`src/rtl/mips16_pkg.sv`:
```
// Shared mips16 definitions used by the data-memory arbiter: the access
// FSM states, the owner of the access in flight, memory geometry and a
// small saturating-counter helper for the host starvation bound.
package mips16_pkg;

    localparam int DMEM_ADDR_W = 6;
    localparam int DATA_W      = 16;

    typedef enum logic [1:0] {
        IDLE = 2'd0,
        ISS  = 2'd1,
        RESP = 2'd2
    } dmem_state_t;

    typedef enum logic {
        OWN_CPU  = 1'b0,
        OWN_HOST = 1'b1
    } dmem_owner_t;

    // Next value of a counter that stops at max instead of wrapping.
    function automatic int sat_inc(input int cnt, input int max);
        if (cnt >= max) begin
            return max;
        end
        return cnt + 1;
    endfunction

endpackage

```
`src/rtl/mips16_dmem_pick.sv`:
```
// Winner selection for the shared data memory. The CPU has fixed priority
// over the host, except that the host is forced through once the CPU has
// taken STARVE_MAX grants in a row while the host was waiting. A debug
// halt makes the CPU ineligible altogether.
module mips16_dmem_pick
    import mips16_pkg::*;
#(
    parameter int STARVE_MAX = 4
) (
    input  logic clk,
    input  logic rst,
    input  logic arb_en,
    input  logic cpu_req,
    input  logic host_req,
    input  logic host_halt,
    output logic grant_valid,
    output logic grant_host
);

    localparam int CNT_W = $clog2(STARVE_MAX + 1);

    logic [CNT_W-1:0] starve_cnt;
    logic             cpu_elig;
    logic             host_elig;
    logic             host_forced;

    assign cpu_elig    = cpu_req & ~host_halt;
    assign host_elig   = host_req;
    assign host_forced = (starve_cnt == CNT_W'(STARVE_MAX));

    // Combinational winner: host wins when it is alone or has been starved long enough.
    always_comb begin
        grant_valid = cpu_elig | host_elig;
        grant_host  = 1'b0;
        if (host_elig && (!cpu_elig || host_forced)) begin
            grant_host = 1'b1;
        end
    end

    // Count consecutive CPU grants taken while the host is waiting; only updated in IDLE.
    always_ff @(posedge clk) begin
        if (rst) begin
            starve_cnt <= '0;
        end else if (arb_en) begin
            if (!host_req || (grant_valid && grant_host)) begin
                starve_cnt <= '0;
            end else if (grant_valid && !grant_host) begin
                starve_cnt <= CNT_W'(sat_inc(int'(starve_cnt), STARVE_MAX));
            end
        end
    end

endmodule

```
`src/rtl/mips16_dmem_arbiter.sv`:
```
// Arbiter sharing the single-port 64x16 data memory between the mips16
// CPU load/store path and the host debug/loader port. Each access runs
// IDLE -> ISS -> RESP -> IDLE. Every memory-side output is a register
// loaded from the latched request, so nothing on the request inputs can
// reach the memory combinationally, and a requester may change its inputs
// freely once its access has been granted.
module mips16_dmem_arbiter
    import mips16_pkg::*;
#(
    parameter int ADDR_W     = DMEM_ADDR_W,
    parameter int DATA_W     = mips16_pkg::DATA_W,
    parameter int STARVE_MAX = 4
) (
    input  logic              clk,
    input  logic              rst,
    input  logic              cpu_req,
    input  logic              cpu_we,
    input  logic [ADDR_W-1:0] cpu_addr,
    input  logic [DATA_W-1:0] cpu_wdata,
    output logic [DATA_W-1:0] cpu_rdata,
    output logic              cpu_ack,
    output logic              cpu_stall,
    input  logic              host_req,
    input  logic              host_we,
    input  logic [ADDR_W-1:0] host_addr,
    input  logic [DATA_W-1:0] host_wdata,
    output logic [DATA_W-1:0] host_rdata,
    output logic              host_ack,
    input  logic              host_halt,
    output logic              mem_en,
    output logic              mem_we,
    output logic [ADDR_W-1:0] mem_addr,
    output logic [DATA_W-1:0] mem_wdata,
    input  logic [DATA_W-1:0] mem_rdata
);

    dmem_state_t state;
    dmem_owner_t owner;
    logic        lat_we;
    logic        grant_valid;
    logic        grant_host;

    mips16_dmem_pick #(
        .STARVE_MAX (STARVE_MAX)
    ) u_pick (
        .clk         (clk),
        .rst         (rst),
        .arb_en      (state == IDLE),
        .cpu_req     (cpu_req),
        .host_req    (host_req),
        .host_halt   (host_halt),
        .grant_valid (grant_valid),
        .grant_host  (grant_host)
    );

    // The CPU is frozen from the moment it asks until the cycle its ack arrives.
    assign cpu_stall = cpu_req & ~cpu_ack;

    // Access sequencer: latch the winner in IDLE, strobe memory in ISS, ack and capture read data in RESP.
    always_ff @(posedge clk) begin
        if (rst) begin
            state      <= IDLE;
            owner      <= OWN_CPU;
            lat_we     <= 1'b0;
            mem_en     <= 1'b0;
            mem_we     <= 1'b0;
            mem_addr   <= '0;
            mem_wdata  <= '0;
            cpu_ack    <= 1'b0;
            host_ack   <= 1'b0;
            cpu_rdata  <= '0;
            host_rdata <= '0;
        end else begin
            cpu_ack  <= 1'b0;
            host_ack <= 1'b0;
            mem_en   <= 1'b0;
            mem_we   <= 1'b0;
            case (state)
                IDLE: begin
                    if (grant_valid) begin
                        mem_en <= 1'b1;
                        state  <= ISS;
                        if (grant_host) begin
                            owner     <= OWN_HOST;
                            lat_we    <= host_we;
                            mem_we    <= host_we;
                            mem_addr  <= host_addr;
                            mem_wdata <= host_wdata;
                        end else begin
                            owner     <= OWN_CPU;
                            lat_we    <= cpu_we;
                            mem_we    <= cpu_we;
                            mem_addr  <= cpu_addr;
                            mem_wdata <= cpu_wdata;
                        end
                    end
                end
                ISS: begin
                    state <= RESP;
                    if (owner == OWN_HOST) begin
                        host_ack <= 1'b1;
                    end else begin
                        cpu_ack <= 1'b1;
                    end
                end
                RESP: begin
                    state <= IDLE;
                    if (!lat_we) begin
                        if (owner == OWN_HOST) begin
                            host_rdata <= mem_rdata;
                        end else begin
                            cpu_rdata <= mem_rdata;
                        end
                    end
                end
                default: begin
                    state <= IDLE;
                end
            endcase
        end
    end

endmodule

```
`config.mk`:
```
export PLATFORM = ihp-sg13g2
export DESIGN_NAME = mips16_dmem_arbiter
export DESIGN_NICKNAME = d
export VERILOG_FILES = /design/src/rtl/mips16_pkg.sv /design/src/rtl/mips16_dmem_pick.sv /design/src/rtl/mips16_dmem_arbiter.sv
export SDC_FILE = /design/constraint.sdc
export NUM_CORES = 1
export LEC_CHECK = 0
export BUFFER_PORTS_ARGS = -buffer_cell sg13g2_buf_2
export CAP_MARGIN = 20
export CORE_MARGIN = 20
export CORE_UTILIZATION = 46
export CTS_CLUSTER_DIAMETER = 200
export DETAILED_ROUTE_END_ITERATION = 8
export PLACE_DENSITY = 0.78
export SYNTH_ARGS = -nofsm -noshare
export SYNTH_HDL_FRONTEND = slang
export SYNTH_HIERARCHICAL = 1
export SYNTH_SLANG_ARGS = --single-unit
export TNS_END_PERCENT = 10
```
`constraint.sdc`:
```
create_clock -name clk -period 1.2 [get_ports clk]
set_clock_uncertainty 0.1 [all_clocks]
set_input_delay 0 -clock clk [delete_from_list [all_inputs] [get_ports clk]]
set_output_delay 0 -clock clk [all_outputs]
set_load 0.02 [all_outputs]
```
## After elaboration in Yosys (flattened, before gate mapping)

Index checks and enable logic that the tools add are counted.

- Bits in registers: 65
- Input port bits: 67
- Output and inout bits: 59
- Word-level logic and storage cells: 64

- $add $sub $neg: 1
- Order comparisons: 1
- Eq/ne operators: 4
- Mux-type cells: 19
- Bitwise gates (word level): 10
- Reductions and logical operators: 17

Operators with widths:

| cell | count |
|---|---|
| $mux W16 | 1 |
| $mux W3 | 4 |
| $mux W1 | 11 |
| $not A1 Y1 | 7 |
| $mux W6 | 1 |
| $reduce_and A3 Y1 | 2 |
| $pmux W2 S2 | 1 |
| $reduce_and A2 Y1 | 2 |
| $reduce_or A2 Y1 | 2 |
| $add A3 B1 Y3 const B | 1 |
| $eq A3 B3 Y1 const B | 1 |
| $ge A3 B3 Y1 const B | 1 |
| $logic_and A1 B1 Y1 | 3 |
| $logic_not A1 Y1 | 3 |
| $reduce_or A3 Y1 | 1 |
| $and A1 B1 Y1 | 2 |
| $eq A2 B1 Y1 const B | 1 |
| $eq A2 B2 Y1 const B | 1 |
| $logic_not A2 Y1 | 1 |
| $logic_or A1 B1 Y1 | 2 |
| $mux W2 | 1 |
| $ne A2 B2 Y1 const B | 1 |
| $reduce_bool A2 Y1 | 1 |
| $or A1 B1 Y1 | 1 |

## Depth between registers and ports, before layout

Gate-level depths: netlist (run 1).

- Word-level depth: 15
- Depth in mapped cells: 8
- Mapped depth without buffers: 6

## Hierarchy

The synthesis (run 1) kept the hierarchy.

Modules (own cells, without submodules):

| module | instances | cells each | area an instance (µm²) | sequential area each (µm²) |
|---|---|---|---|---|
| mips16_dmem_arbiter | 1 | 278 | 5555.7 | 3037.3 |
| mips16_dmem_pick | 1 | 29 | 393.7 | 147.0 |

## Least setup slack after synthesis (run 1)

Ideal clock, no wire load.

- Kind: reg-to-reg
- Start point: register u_pick.starve_cnt[0]
- End point: register mem_wdata[1]
- Data arrival time: 0.909 ns
- Setup slack: 0.065 ns
- Stages on the path, launching flop included: 9
- Buffers on the path: 2
- Period minus slack after synthesis: 1.135 ns
- Cells stage by stage: dfrbpq_1 nor2_1 a21oi_1 nor2_1 buf_2 buf_4 mux2_1 nor3_1 nor3_1

- Cells in the longest elaborated chain, start to end: 5

RTL lines:

| item | RTL line | source |
|---|---|---|
| from (decl) | mips16_dmem_pick.sv:22 | `logic [CNT_W-1:0] starve_cnt;` |
| from (signal assigned) | mips16_dmem_pick.sv:48 | `starve_cnt <= CNT_W'(sat_inc(int'(starve_cnt), STARVE_MAX));` |
| $eq A3 B3 Y1 | mips16_dmem_pick.sv:29 | `assign host_forced = (starve_cnt == CNT_W'(STARVE_MAX));` |
| $logic_or A1 B1 Y1 | mips16_dmem_pick.sv:35 | `if (host_elig && (!cpu_elig \|\| host_forced)) begin` |
| $logic_and A1 B1 Y1 | mips16_dmem_pick.sv:35 |  |
| $mux W1 | mips16_dmem_pick.sv:35 |  |
| named net grant_host | mips16_dmem_arbiter.sv:41 | `logic grant_host;` |
| $mux W16 | mips16_dmem_arbiter.sv:83 | `if (grant_host) begin` |
| to (signal assigned) | mips16_dmem_arbiter.sv:88 | `mem_wdata <= host_wdata;` |
| to (signal assigned) | mips16_dmem_arbiter.sv:94 | `mem_wdata <= cpu_wdata;` |
| to (decl) | mips16_dmem_arbiter.sv:33 | `output logic [DATA_W-1:0] mem_wdata,` |

The timed path passes the listed nets, and every way through them passes these cells.
A chain may end at the register's enable or synchronous reset.

## Final worst setup path (run 1)

- Start point: register u_pick.starve_cnt[0]
- End point: register mem_wdata[2]

The elaborated chain is that of the path after synthesis.

==> results of run 1 <==
[metal layers]
metal	vias to the layer above	share of wire (%)	track usage, %
Metal4	0	6.4	0.581
Metal3	143	33	10.7
Metal5	-	0	0
Metal1	1653	-	-
Metal2	1467	60	27.1
[area by class of cell]
| cell class | instances | share of cell area [%] |
|---|---|---|
| Clock buffer | 17 | 4.20 |
| Tie cell | 65 | 5.06 |
| Clock inverter | 15 | 0.875 |
| Sequential cell | 65 | 34.1 |
| Inverter | 5 | 0.350 |
| Timing Repair Buffer | 237 | 28.6 |
| Multi-Input combinational cell | 210 | 26.8 |
[logic make-up (layout without fill, tap and decap cells)]
kind of cell | after synthesis | after routing | synth area share [%]
buffers and inverters | 30 | 274 | 5.46
other | 2 | 65 | 0.244
AND/OR/NAND/NOR | 125 | 125 | 19.3
multiplexers | 55 | 55 | 16.8
AO/OA/AOI/OAI | 30 | 30 | 4.73
flip-flops | 65 | 65 | 53.5
[power groups by stage]
| stage | clock network [uW] | logic, uW | registers, uW |
|---|---|---|---|
| final | 1690 | 777 | 3110 |
| after detailed placement | 0 | 606 | 3140 |
| after CTS | 1710 | 743 | 3110 |
| after global placement | 0 | 590 | 3130 |
| after floorplan | 0 | 311 | 3190 |
| after global routing | 1810 | 833 | 3120 |
[worst max-delay path: stages, from the launching register on]
cell      delay, ns
dfrbpq_1       0.18
nor2_1         0.07
a21oi_1        0.08
nor2_2         0.09
buf_8          0.10
buf_1          0.10
mux2_1         0.17
nor3_1         0.09
nor3_1         0.05
[what timing repair did]
action                                  in CTS  in global routing
endpoints found under the setup margin       0                 20
setup buffers                                0                  1
hold endpoints to repair                    63                  0
hold buffers                                67                  0
gates resized for setup                      0                 13
[sequential cells by signal, indices dropped and copies added, names as in the netlist]
signal and cells:
u_pick/starve_cnt 3, state 2, host_rdata 16, cpu_rdata 16, mem_wdata 16, mem_we 1
mem_en 1, owner 1, cpu_ack 1, mem_addr 6, host_ack 1, lat_we 1
[metrics by stage]
step	total power (uW)	setup WS, ns
2_1_floorplan	3500	0.0654
3_3_place_gp	3720	0.0731
3_5_place_dp	3740	0.0546
4_1_cts	5560	0.0331
5_1_grt	5760	-0.000181
6_report	5580	0.0672
[path summary, 6_finish.rpt]
check        cells past startpoint                          to                               from  slack [ns]
max                              8   mem_wdata[2]$_SDFFE_PP0P_  u_pick/starve_cnt[0]$_SDFFE_PP0P_        0.07
min                              3       state[1]$_SDFFE_PP0P_                                rst        0.15
max reg2reg                      8   mem_wdata[2]$_SDFFE_PP0P_  u_pick/starve_cnt[0]$_SDFFE_PP0P_        0.07
min reg2reg                      2  mem_wdata[10]$_SDFFE_PP0P_         mem_wdata[10]$_SDFFE_PP0P_        0.20
[cell usage in the layout, fill, tap and decap left out]
cell type	n
nand2_1	1
a221oi_1	1
nor2_2	1
nand4_1	3
nor3_1	39
buf_4	2
and2_1	4
or2_2	1
a21o_1	1
nor2_1	3
o21ai_1	2
inv_1	19
inv_4	1
nor2b_2	3
nand2b_1	3
nor3_2	10
mux2_1	55
nand3_1	4
buf_1	35
dlygate4sd3_1	67
dfrbpq_1	65
tiehi	65
buf_8	22
nor2b_1	52
buf_2	128
nand2b_2	1
a21oi_1	26
==> results.md, run 1 <==
* Status: complete, but fails checks
* Failing checks: fanout limit
* Gr ovfl total at 0
* Placed Area at ~7700 um2
* Mapped Avg Cell Area at about 19 um2
* Reg power frac at 55.7%
* PortBufs at 125
* Worst VDD drop at 7.47 mV
* Yosys top cell area share at a little over half
* Clk buf depth at 2
* Metal4 wire len at 994 um
* Clock transition at path regs at 0.03 ns
* Die Y at 154 um
* Final TNS setup at 0 ns
* Fin crit share at 94.4%
* Worst EP required at between 1 and 1.5 ns
* DP HPWL at 11000 um
* Tapcells at 0
* Largest net degree at the start of global routing at 17
* Via count at 3263
* Data arrival time of the worst path at 1.25 ns
* Startpoint Class: flip-flop
* Slew HR at 89.4%
* Comb pwr share at between 10% and 20%
* CTS tree: done
* P_sw at approximately 1100 uW
* CP Max Fanout at 5
* Largest area contributor in the netlist: dfrbpq_1
* Final setup viols at 0
* Syn. warnings at 4
* Detail Route Antenna Nets at 0
* Max-slew violations at 0
* Initial core utilization at between 40 and 50%
* DRT Pass-1 Iters at 4
* Multi-input combinational cell area at 2500 um2
* DRT iter0 DRCs at 184
* Wire length on Metal3 at 5170 um
* Hold WS at 0.149 ns
* Count of cell types in the netlist at 24
* Sw Share at 18.9%
* Routed wire per std cell at 25.3 um
* Max-fanout violation count at 1
* Reg area at 3180 um2
* Placer Congestion at just over 0.5
* First-pass GRT wire length at about 24000 um
* Int Pwr at ~4500 uW
* IO Pins at about 130
* Antenna cells at 0
* Nets at 668
* F_max at 0.883 GHz
* Placed cell count at ~510
* Setup Crit Path Kind: flip-flop to flip-flop
* Tmin final at 1.13 ns
* DRT Wirelength at 15500 um
* Mapped cell area at around 5900 um2
* Via/cell ratio at 5.31
* Post-route cell area at 9330 um2
* Later-pin clock latency in the skew report at 0.33 ns
* Top post-synthesis cells by count: 65 x dfrbpq_1, 55 x mux2_1, 52 x nor2b_1
* Most common cell in the netlist: dfrbpq_1
* Leak at between 0.2 and 0.3 uW
* Width of the die at 154 um
* Layout cell share with drive strength beyond 1 at 27.5%
* DRC Markers at 0
* Tightest Hold Check Type: input port to flip-flop
* CTS H-tree lvls at 4
* Core ar. at approximately 12000 um2
* Number of global-route vias before repair at between 3k and 4k
* Cells after Synth at 307
* Layout area overhead at 56.8%
* Fillers at 514
* Clock root buffer: buf_4
* Clock sink count at between 60 and 70
* Top cells by area, synth: dfrbpq_1 54%, mux2_1 17%, nor2b_1 7.9%
* Number of buffers created by CTS at 17
* Total Routing Usage GR at 9.05%
* Register area share after synthesis at 53.5%
* Yosys reg bits at 65
* Pwr dens at 598 nW/um2
* Crit end category: flip-flop
* DRT Metal2 WL at 9340 um
* Main flop type after synthesis: dfrbpq_1
* MaxCap Viol Count at 0
* Final hold violation count at 0
* Initial antenna violation count at 0
* Slew @ Worst Pin at 0.266 ns
* Row count at 29
* Final core area utilization at 75.1%
* Clk network pwr share at 30.3%
* Die Footprint at 23600 um2
* RSZ-0062 raised after global routing: true
* Final Non-Filler Cells at about 610
Power figures use the tool's default switching activity.
==> inputs of run 2 (changes only) <==
--- a/config.mk
+++ b/config.mk
@@ -14,2 +14,3 @@
 export PLACE_DENSITY = 0.78
+export SETUP_SLACK_MARGIN = 0.1
 export SYNTH_ARGS = -nofsm -noshare
==> constraint.sdc (replaced) <==
create_clock -name clk -period 1.2 [get_ports clk]
set_clock_uncertainty 0.1 [all_clocks]
set_input_delay 0.3 -clock clk [delete_from_list [all_inputs] [get_ports clk]]
set_output_delay 0.3 -clock clk [all_outputs]
set_load 0.02 [all_outputs]
==> run 2 against run 1 <==
Against the previous run:
- the flow still finishes with violations (fanout limit)
- non-clock buffer count fell by 54
- flip-flop and latch count did not move
- first-iteration DRC count fell by 20%
- setup slack improved by 0.024 ns
- cell count fell by 8.8%
- cell area fell by 9.0%
- worst hold slack got worse by 0.023 ns
- clock power barely moved
- utilization fell by 6.8 points
- maximum frequency rose by 2.2%
- largest power group unchanged
- highest routed layer unchanged
==> results.md, run 2 (synthesis results as in run 1) <==
* Tapcells at 0 (unchanged)
* Routed wire per std cell at 24.5 um (-2.9%)
* Row count at 29 (unchanged)
* Metal4 usage at 0% (-0.58 points)
* Final setup viols at 0 (unchanged)
* Number of buffers created by CTS at 17 (unchanged)
* CTS H-tree lvls at 4 (unchanged)
* Clock sink count at 65 (unchanged)
* Max-slew violations at 0 (unchanged)
* Data arrival time of the worst path at 1.22 ns (-0.03 ns)
* Clock transition at path regs at 0.03 ns (about the same)
* Width of the die at 154 um (unchanged)
* Critical-path cell list: nor2_2 -> a21oi_2 -> nor2_2 -> buf_8 -> buf_8 -> mux2_1 -> nor3_2 -> nor3_1
* DRT Wirelength at 13700 um (-11%)
* Worst VDD drop at 6.47 mV (-13%)
* Hold WS at 0.127 ns (-0.0227 ns)
* Placer Congestion at 0.540 (+5.1%)
* Final core area utilization at 68.4% (-6.8 points)
* Worst EP required at 1.31 ns (about the same)
* Clk buf depth at 2 (unchanged)
* Via/cell ratio at 5.10 (-4.1%)
* Core ar. at 12400 um2 (unchanged)
* Max-fanout violation count at 1 (unchanged)
* Post-route cell area at 8490 um2 (-9.0%)
* Later-pin clock latency in the skew report at 0.33 ns (about the same)
* Status: complete, but fails checks
* Die Y at 154 um (unchanged)
* Buf/Inv on CP at 2 (unchanged)
* Grt peak-use layer: Metal2
* Die Footprint at 23600 um2 (unchanged)
* Nets at 614 (-8.1%)
* Crit end category: flip-flop
* Detail Route Antenna Nets at 0 (unchanged)
* DP HPWL at 11100 um (+1.1%)
* MaxCap Viol Count at 0 (unchanged)
* Total Routing Usage GR at 7.87% (-1.2 points)
* Layout cell share with drive strength beyond 1 at 35.0% (+7.5 points)
* Slew @ Worst Pin at 0.251 ns (-0.0149 ns)
* First-pass GRT wire length at 20500 um (-13%)
* F_max at 0.902 GHz (+2.2%)
* Metal2 usage at 21.4% (-5.7 points)
* Placed Area at 7950 um2 (+3.6%)
* Slew HR at 90.0% (+0.59 points)
* Number of global-route vias before repair at 2995 (-9.7%)
* Gr ovfl total at 0 (unchanged)
* Startpoint Class: flip-flop
* Clock root buffer: buf_4
* DRT iter0 DRCs at 147 (-20%)
* Initial antenna violation count at 0 (unchanged)
* Crit-path leading delay family: simple AND/OR/NAND/NOR gates
* Metal3 Use GR at 11.3% (+0.62 points)
* Layout area overhead at 42.7%
* RSZ-0062 raised after global routing: true
* Commonest non-fill, non-tap cell in the layout: buf_2
* Failing checks: fanout limit
* Pwr dens at 644 nW/um2 (+7.7%)
* Slowest Stage Delay on Critical Path at 0.18 ns (about the same)
* PortBufs at 125 (unchanged)
* Tmin final at 1.11 ns (-0.0241 ns)
* Largest net degree at the start of global routing at 17 (unchanged)
* Leak at 0.301 uW (+8.6%)
* Tightest Hold Check Type: input port to flip-flop
* Setup Crit Path Kind: flip-flop to flip-flop
* Via count at 2855 (-13%)
* DRT Pass-1 Iters at 4 (unchanged)
* IO Pins at 126 (unchanged)
* DRC Markers at 0 (unchanged)
* Most frequent cells in the layout: 139 x buf_2, 65 x tiehi, 63 x dfrbpq_1
* CTS tree: done
* Final hold violation count at 0 (unchanged)
* Biggest regs: cpu_rdata: 16 flops, host_rdata: 16 flops, mem_wdata: 16 flops
* CP Max Fanout at 7 (+2)
* CP max stage cell: dfrbpq_2
* Antenna cells at 0 (unchanged)
* Initial core utilization at 47.9% (unchanged)
* Fin crit share at 92.4% (-2.0 points)
run 2: cell count changes in the layout (fill, tap and decap cells not counted):
| cell | change |
|---|---|
| dlygate4sd3_1 | -67 |
| buf_2 | +11 |
| nor3_1 | -9 |
| nor3_2 | +9 |
| buf_8 | +4 |
| dfrbpq_1 | -2 |
| dfrbpq_2 | +2 |
| a21oi_1 | -1 |
| a21oi_2 | +1 |
| buf_1 | -1 |
| buf_4 | -1 |
| nor2_1 | -1 |
| nor2_2 | +1 |
run 2: area by class of cell:
cell class,instances,area [um2]
fill,611,3930
timing repair buffer,183,1740
clock inverter,15,81.6
sequential,65,3190
inverter,5,32.7
clock buffer,17,392
tie,65,472
multi-input combinational,210,2580
run 2: timing repair:
item / 4_1_cts / 5_1_grt
endpoints found under the hold margin: 0 / 0
pin swaps: 2 / 2
resized for setup: 9 / 2
gates cloned: 0 / 0
setup endpoints to repair: 18 / 41
hold buffers: 0 / 0
setup buffers: 2 / 0
run 2: report_power, final:
part | total (uW) | internal (uW) | switching, uW
Sequential | 3110 | 3070 | 36.4
Clock | 1690 | 1040 | 648
Combinational | 668 | 326 | 342
Total | 5460 | 4440 | 1030
run 2: worst paths after layout:
kind / startpoint / endpoint / slack (ns) / cells after the start
max reg2reg: u_pick/starve_cnt[0]$_SDFFE_PP0P_ / mem_wdata[6]$_SDFFE_PP0P_ / 0.09 / 8
max: u_pick/starve_cnt[0]$_SDFFE_PP0P_ / mem_wdata[6]$_SDFFE_PP0P_ / 0.09 / 8
min reg2reg: mem_wdata[12]$_SDFFE_PP0P_ / mem_wdata[12]$_SDFFE_PP0P_ / 0.19 / 2
min: rst / state[1]$_SDFFE_PP0P_ / 0.13 / 2
run 2: per-stage QoR:
| step | total power [uW] | setup slack [ns] | cells | TNS (ns) |
|---|---|---|---|---|
| floorplan | 3530 | 0.0186 | 370 | 0 |
| global placement | 3770 | -0.117 | 526 | -2.19 |
| detailed placement | 3790 | -0.135 | 526 | -2.37 |
| CTS | 5490 | 0.0756 | 560 | 0 |
| global route | 5640 | 0.0407 | 560 | 0 |
| finish | 5460 | 0.0913 | 560 | 0 |
run 2: routing by layer:
metal	vias up	wire, um	share of wire (%)
Metal4	0	158	1.2
Metal2	1275	8080	59
Metal1	1545	-	-
Metal3	35	5490	40
Metal5	-	0	0
==> inputs of run 3 (changes only) <==
- ABC_AREA: default -> 1
==> run 3 against run 2 <==
Against the previous run:
- cell count up 22%
- highest routed layer unchanged
- setup slack worse by 0.11 ns
- the run ends with fanout limit, setup timing unresolved
- combinational power up 5.7%
- largest power group unchanged
==> results.md, run 3 <==
* Syn. warnings at 4 (unchanged)
* Layout area overhead at 48.8%
* Later-pin clock latency in the skew report at 0.33 ns (about the same)
* Biggest regs: cpu_rdata: 16 flops, host_rdata: 16 flops, mem_wdata: 16 flops
* Status: complete, but fails checks
* Top cells by area, synth: dfrbpq_1 53%, nand2_1 12%, nor2b_1 5.5%
* Final setup viols at 1 (+1)
* R2R setup slack at -0.01 ns (-0.11 ns)
* Detail Route Antenna Nets at 0 (unchanged)
* Largest area contributor in the netlist: dfrbpq_1
* RSZ-0062 raised after global routing: true
* Most common cell in the netlist: nand2_1
* Commonest non-fill, non-tap cell in the layout: buf_2
* CP max stage cell: dfrbpq_2
* DRT Pass-1 Iters at 4 (unchanged)
* Slew HR at 89.9% (about the same)
* Via/cell ratio at 4.82 (-5.5%)
* Final Non-Filler Cells at 681 (+22%)
* Tapcells at 0 (unchanged)
* Clock sink count at 65 (unchanged)
* Hold buffer count at cts at 0 (unchanged)
* Crit path depth at 10 (+2)
* Yosys reg bits at 65 (unchanged)
* Row count at 29 (unchanged)
* Setup Crit Path Kind: flip-flop to flip-flop
* Total Routing Usage GR at 8.00% (+0.13 points)
* CTS H-tree lvls at 4 (unchanged)
* Data arrival time of the worst path at 1.31 ns (+0.09 ns)
* Mapped cell area at 5990 um2 (+0.61%)
* Pwr dens at 618 nW/um2 (-3.9%)
* Crit end category: flip-flop
* Nets at 735 (+20%)
* Worst EP required at 1.30 ns (about the same)
* Width of the die at 154 um (+0.22%)
* Clock root buffer: buf_4
* Initial core utilization at 48.0% (+0.089 points)
* Clock transition at path regs at 0.03 ns (about the same)
* Yosys top cell area share at 53.2% (-0.32 points)
* Final hold violation count at 0 (unchanged)
* Main flop type after synthesis: dfrbpq_1
* Critical-path cell list: nor2_2 -> a21oi_2 -> nor2_2 -> buf_2 -> buf_8 -> buf_8 -> nand2_1 -> o21ai_1 -> nand2_1 -> a21oi_1
* Gr ovfl total at 0 (unchanged)
* Placer Congestion at 0.594 (+9.8%)
* Fillers at 611 (unchanged)
* Register area share after synthesis at 53.2% (-0.32 points)
* Count of cell types in the netlist at 21 (-13%)
* Die Y at 154 um (+0.22%)
* Number of buffers created by CTS at 17 (unchanged)
* CTS tree: done
* Fin crit share at 101% (+8.8 points)
* Most frequent cells in the layout: 137 x buf_2, 95 x nand2_1, 65 x tiehi
* Buf/Inv on CP at 3 (+1)
* Cells after Synth at 416 (+36%)
* Mapped Avg Cell Area at 14.4 um2 (-26%)
* FF-to-FF path depth at 10 (+2)
* Placed cell count at 634 (+21%)
* Startpoint Class: flip-flop
* MaxCap Viol Count at 0 (unchanged)
* Worst VDD drop at 6.83 mV (+5.6%)
* PortBufs at 125 (unchanged)
* Number of global-route vias before repair at 3464 (+16%)
* Clk buf depth at 2 (unchanged)
* Routed wire per std cell at 20.8 um (-15%)
* CP Max Fanout at 6 (-1)
* Max-fanout violation count at 1 (unchanged)
* Post-route cell area at 8910 um2 (+4.9%)
* Placed Area at 7910 um2 (-0.50%)
* Initial antenna violation count at 0 (unchanged)
* Via count at 3281 (+15%)
* First-pass GRT wire length at 21400 um (+4.1%)
* DP HPWL at 10900 um (-2.1%)
* Slew @ Worst Pin at 0.253 ns (+0.00195 ns)
* DRT iter0 DRCs at 122 (-17%)
* Slowest Stage Delay on Critical Path at 0.19 ns (about the same)
* Largest net degree at the start of global routing at 17 (unchanged)
* Tightest Hold Check Type: input port to flip-flop
* Tmin final at 1.21 ns (+0.105 ns)
* Crit-path leading delay family: simple AND/OR/NAND/NOR gates
* IO Pins at 126 (unchanged)
* Worst setup margin at -0.0138 ns (-0.105 ns)
* Top post-synthesis cells by count: 103 x nand2_1, 65 x dfrbpq_1, 46 x inv_1
* Layout cell share with drive strength beyond 1 at 31.4% (-3.6 points)
* Worst hold path cell count at 5 (+3)
* Failing checks: fanout limit, setup timing
* Leak at 0.284 uW (-5.5%)
* DRC Markers at 0 (unchanged)
* F_max at 0.824 GHz (-8.7%)
* Die Footprint at 23700 um2 (+0.45%)
* Core ar. at 12500 um2 (+0.42%)
* Max-slew violations at 0 (unchanged)
* DRT Wirelength at 14200 um (+3.1%)
* Antenna cells at 0 (unchanged)
-- run 3: cell type report --
cell class                 instances  area (um2)  area share (%)
sequential                        65        3190            35.8
multi-input combinational        277        2450            27.5
timing repair buffer             193        2040            23.0
tie                               65         472            5.30
clock buffer                      17         392            4.40
inverter                          49         278            3.12
clock inverter                    15        81.6           0.917
-- run 3: repair_timing --
action / CTS / global route
endpoints found under the setup margin: 29 / 58
gates resized for setup: 14 / 53
pin swaps: 6 / 17
cloned: 0 / 0
setup buffers: 12 / 3
-- run 3: final timing paths --
check | start | to
worst max-delay path | u_pick/starve_cnt[0]$_SDFFE_PP0P_ | mem_wdata[1]$_SDFFE_PP0P_
worst min-delay path | host_wdata[8] | mem_wdata[8]$_SDFFE_PP0P_
worst max register to register | u_pick/starve_cnt[0]$_SDFFE_PP0P_ | mem_wdata[1]$_SDFFE_PP0P_
worst min register to register | mem_wdata[2]$_SDFFE_PP0P_ | mem_wdata[2]$_SDFFE_PP0P_
-- run 3: kinds of logic (layout without fill, tap and decap cells) --
group	after synthesis	after routing	share of synthesized area (%)
and+or+nand+nor	227	227	31.5
buffers and inverters	72	274	7.52
DFF	65	65	53.2
AOI/OAI and AO/OA	50	50	7.58
other	2	65	0.242
-- run 3: per-layer routing --
metal   up-vias  wire [um]  track usage [%]
Metal1     1796          -                -
Metal5        -          0                0
Metal3       49       6500             13.6
Metal2     1436       7460             18.9
Metal4        0        205           0.0387
-- run 3: power breakdown --
| part | switching, uW | total [uW] | internal, uW |
|---|---|---|---|
| Sequential | 40.0 | 3120 | 3080 |
| Clock | 644 | 1680 | 1040 |
| Combinational | 371 | 706 | 335 |
-- run 3: per-stage QoR --
stage                     setup TNS [ns]  setup slack (ns)  hold WS, ns  power, uW  utilization (%)
after floorplan                        0             0.100        0.187       3480                -
after global placement             -1.66           -0.0922        0.193       3730             63.3
after detailed placement           -3.32            -0.275        0.196       3750             63.5
after CTS                              0            0.0171        0.109       5470             68.9
after global routing               -1.15            -0.112        0.121       5700             71.4
final                            -0.0138           -0.0138        0.126       5510             71.4
-- run 3: worst reg2reg max path, stage delays in order, from the launching register on --
cell	delay [ns]
dfrbpq_2	0.19
nor2_2	0.08
a21oi_2	0.08
nor2_2	0.10
buf_2	0.11
buf_8	0.08
buf_8	0.07
nand2_1	0.05
o21ai_1	0.06
nand2_1	0.08
a21oi_1	0.09
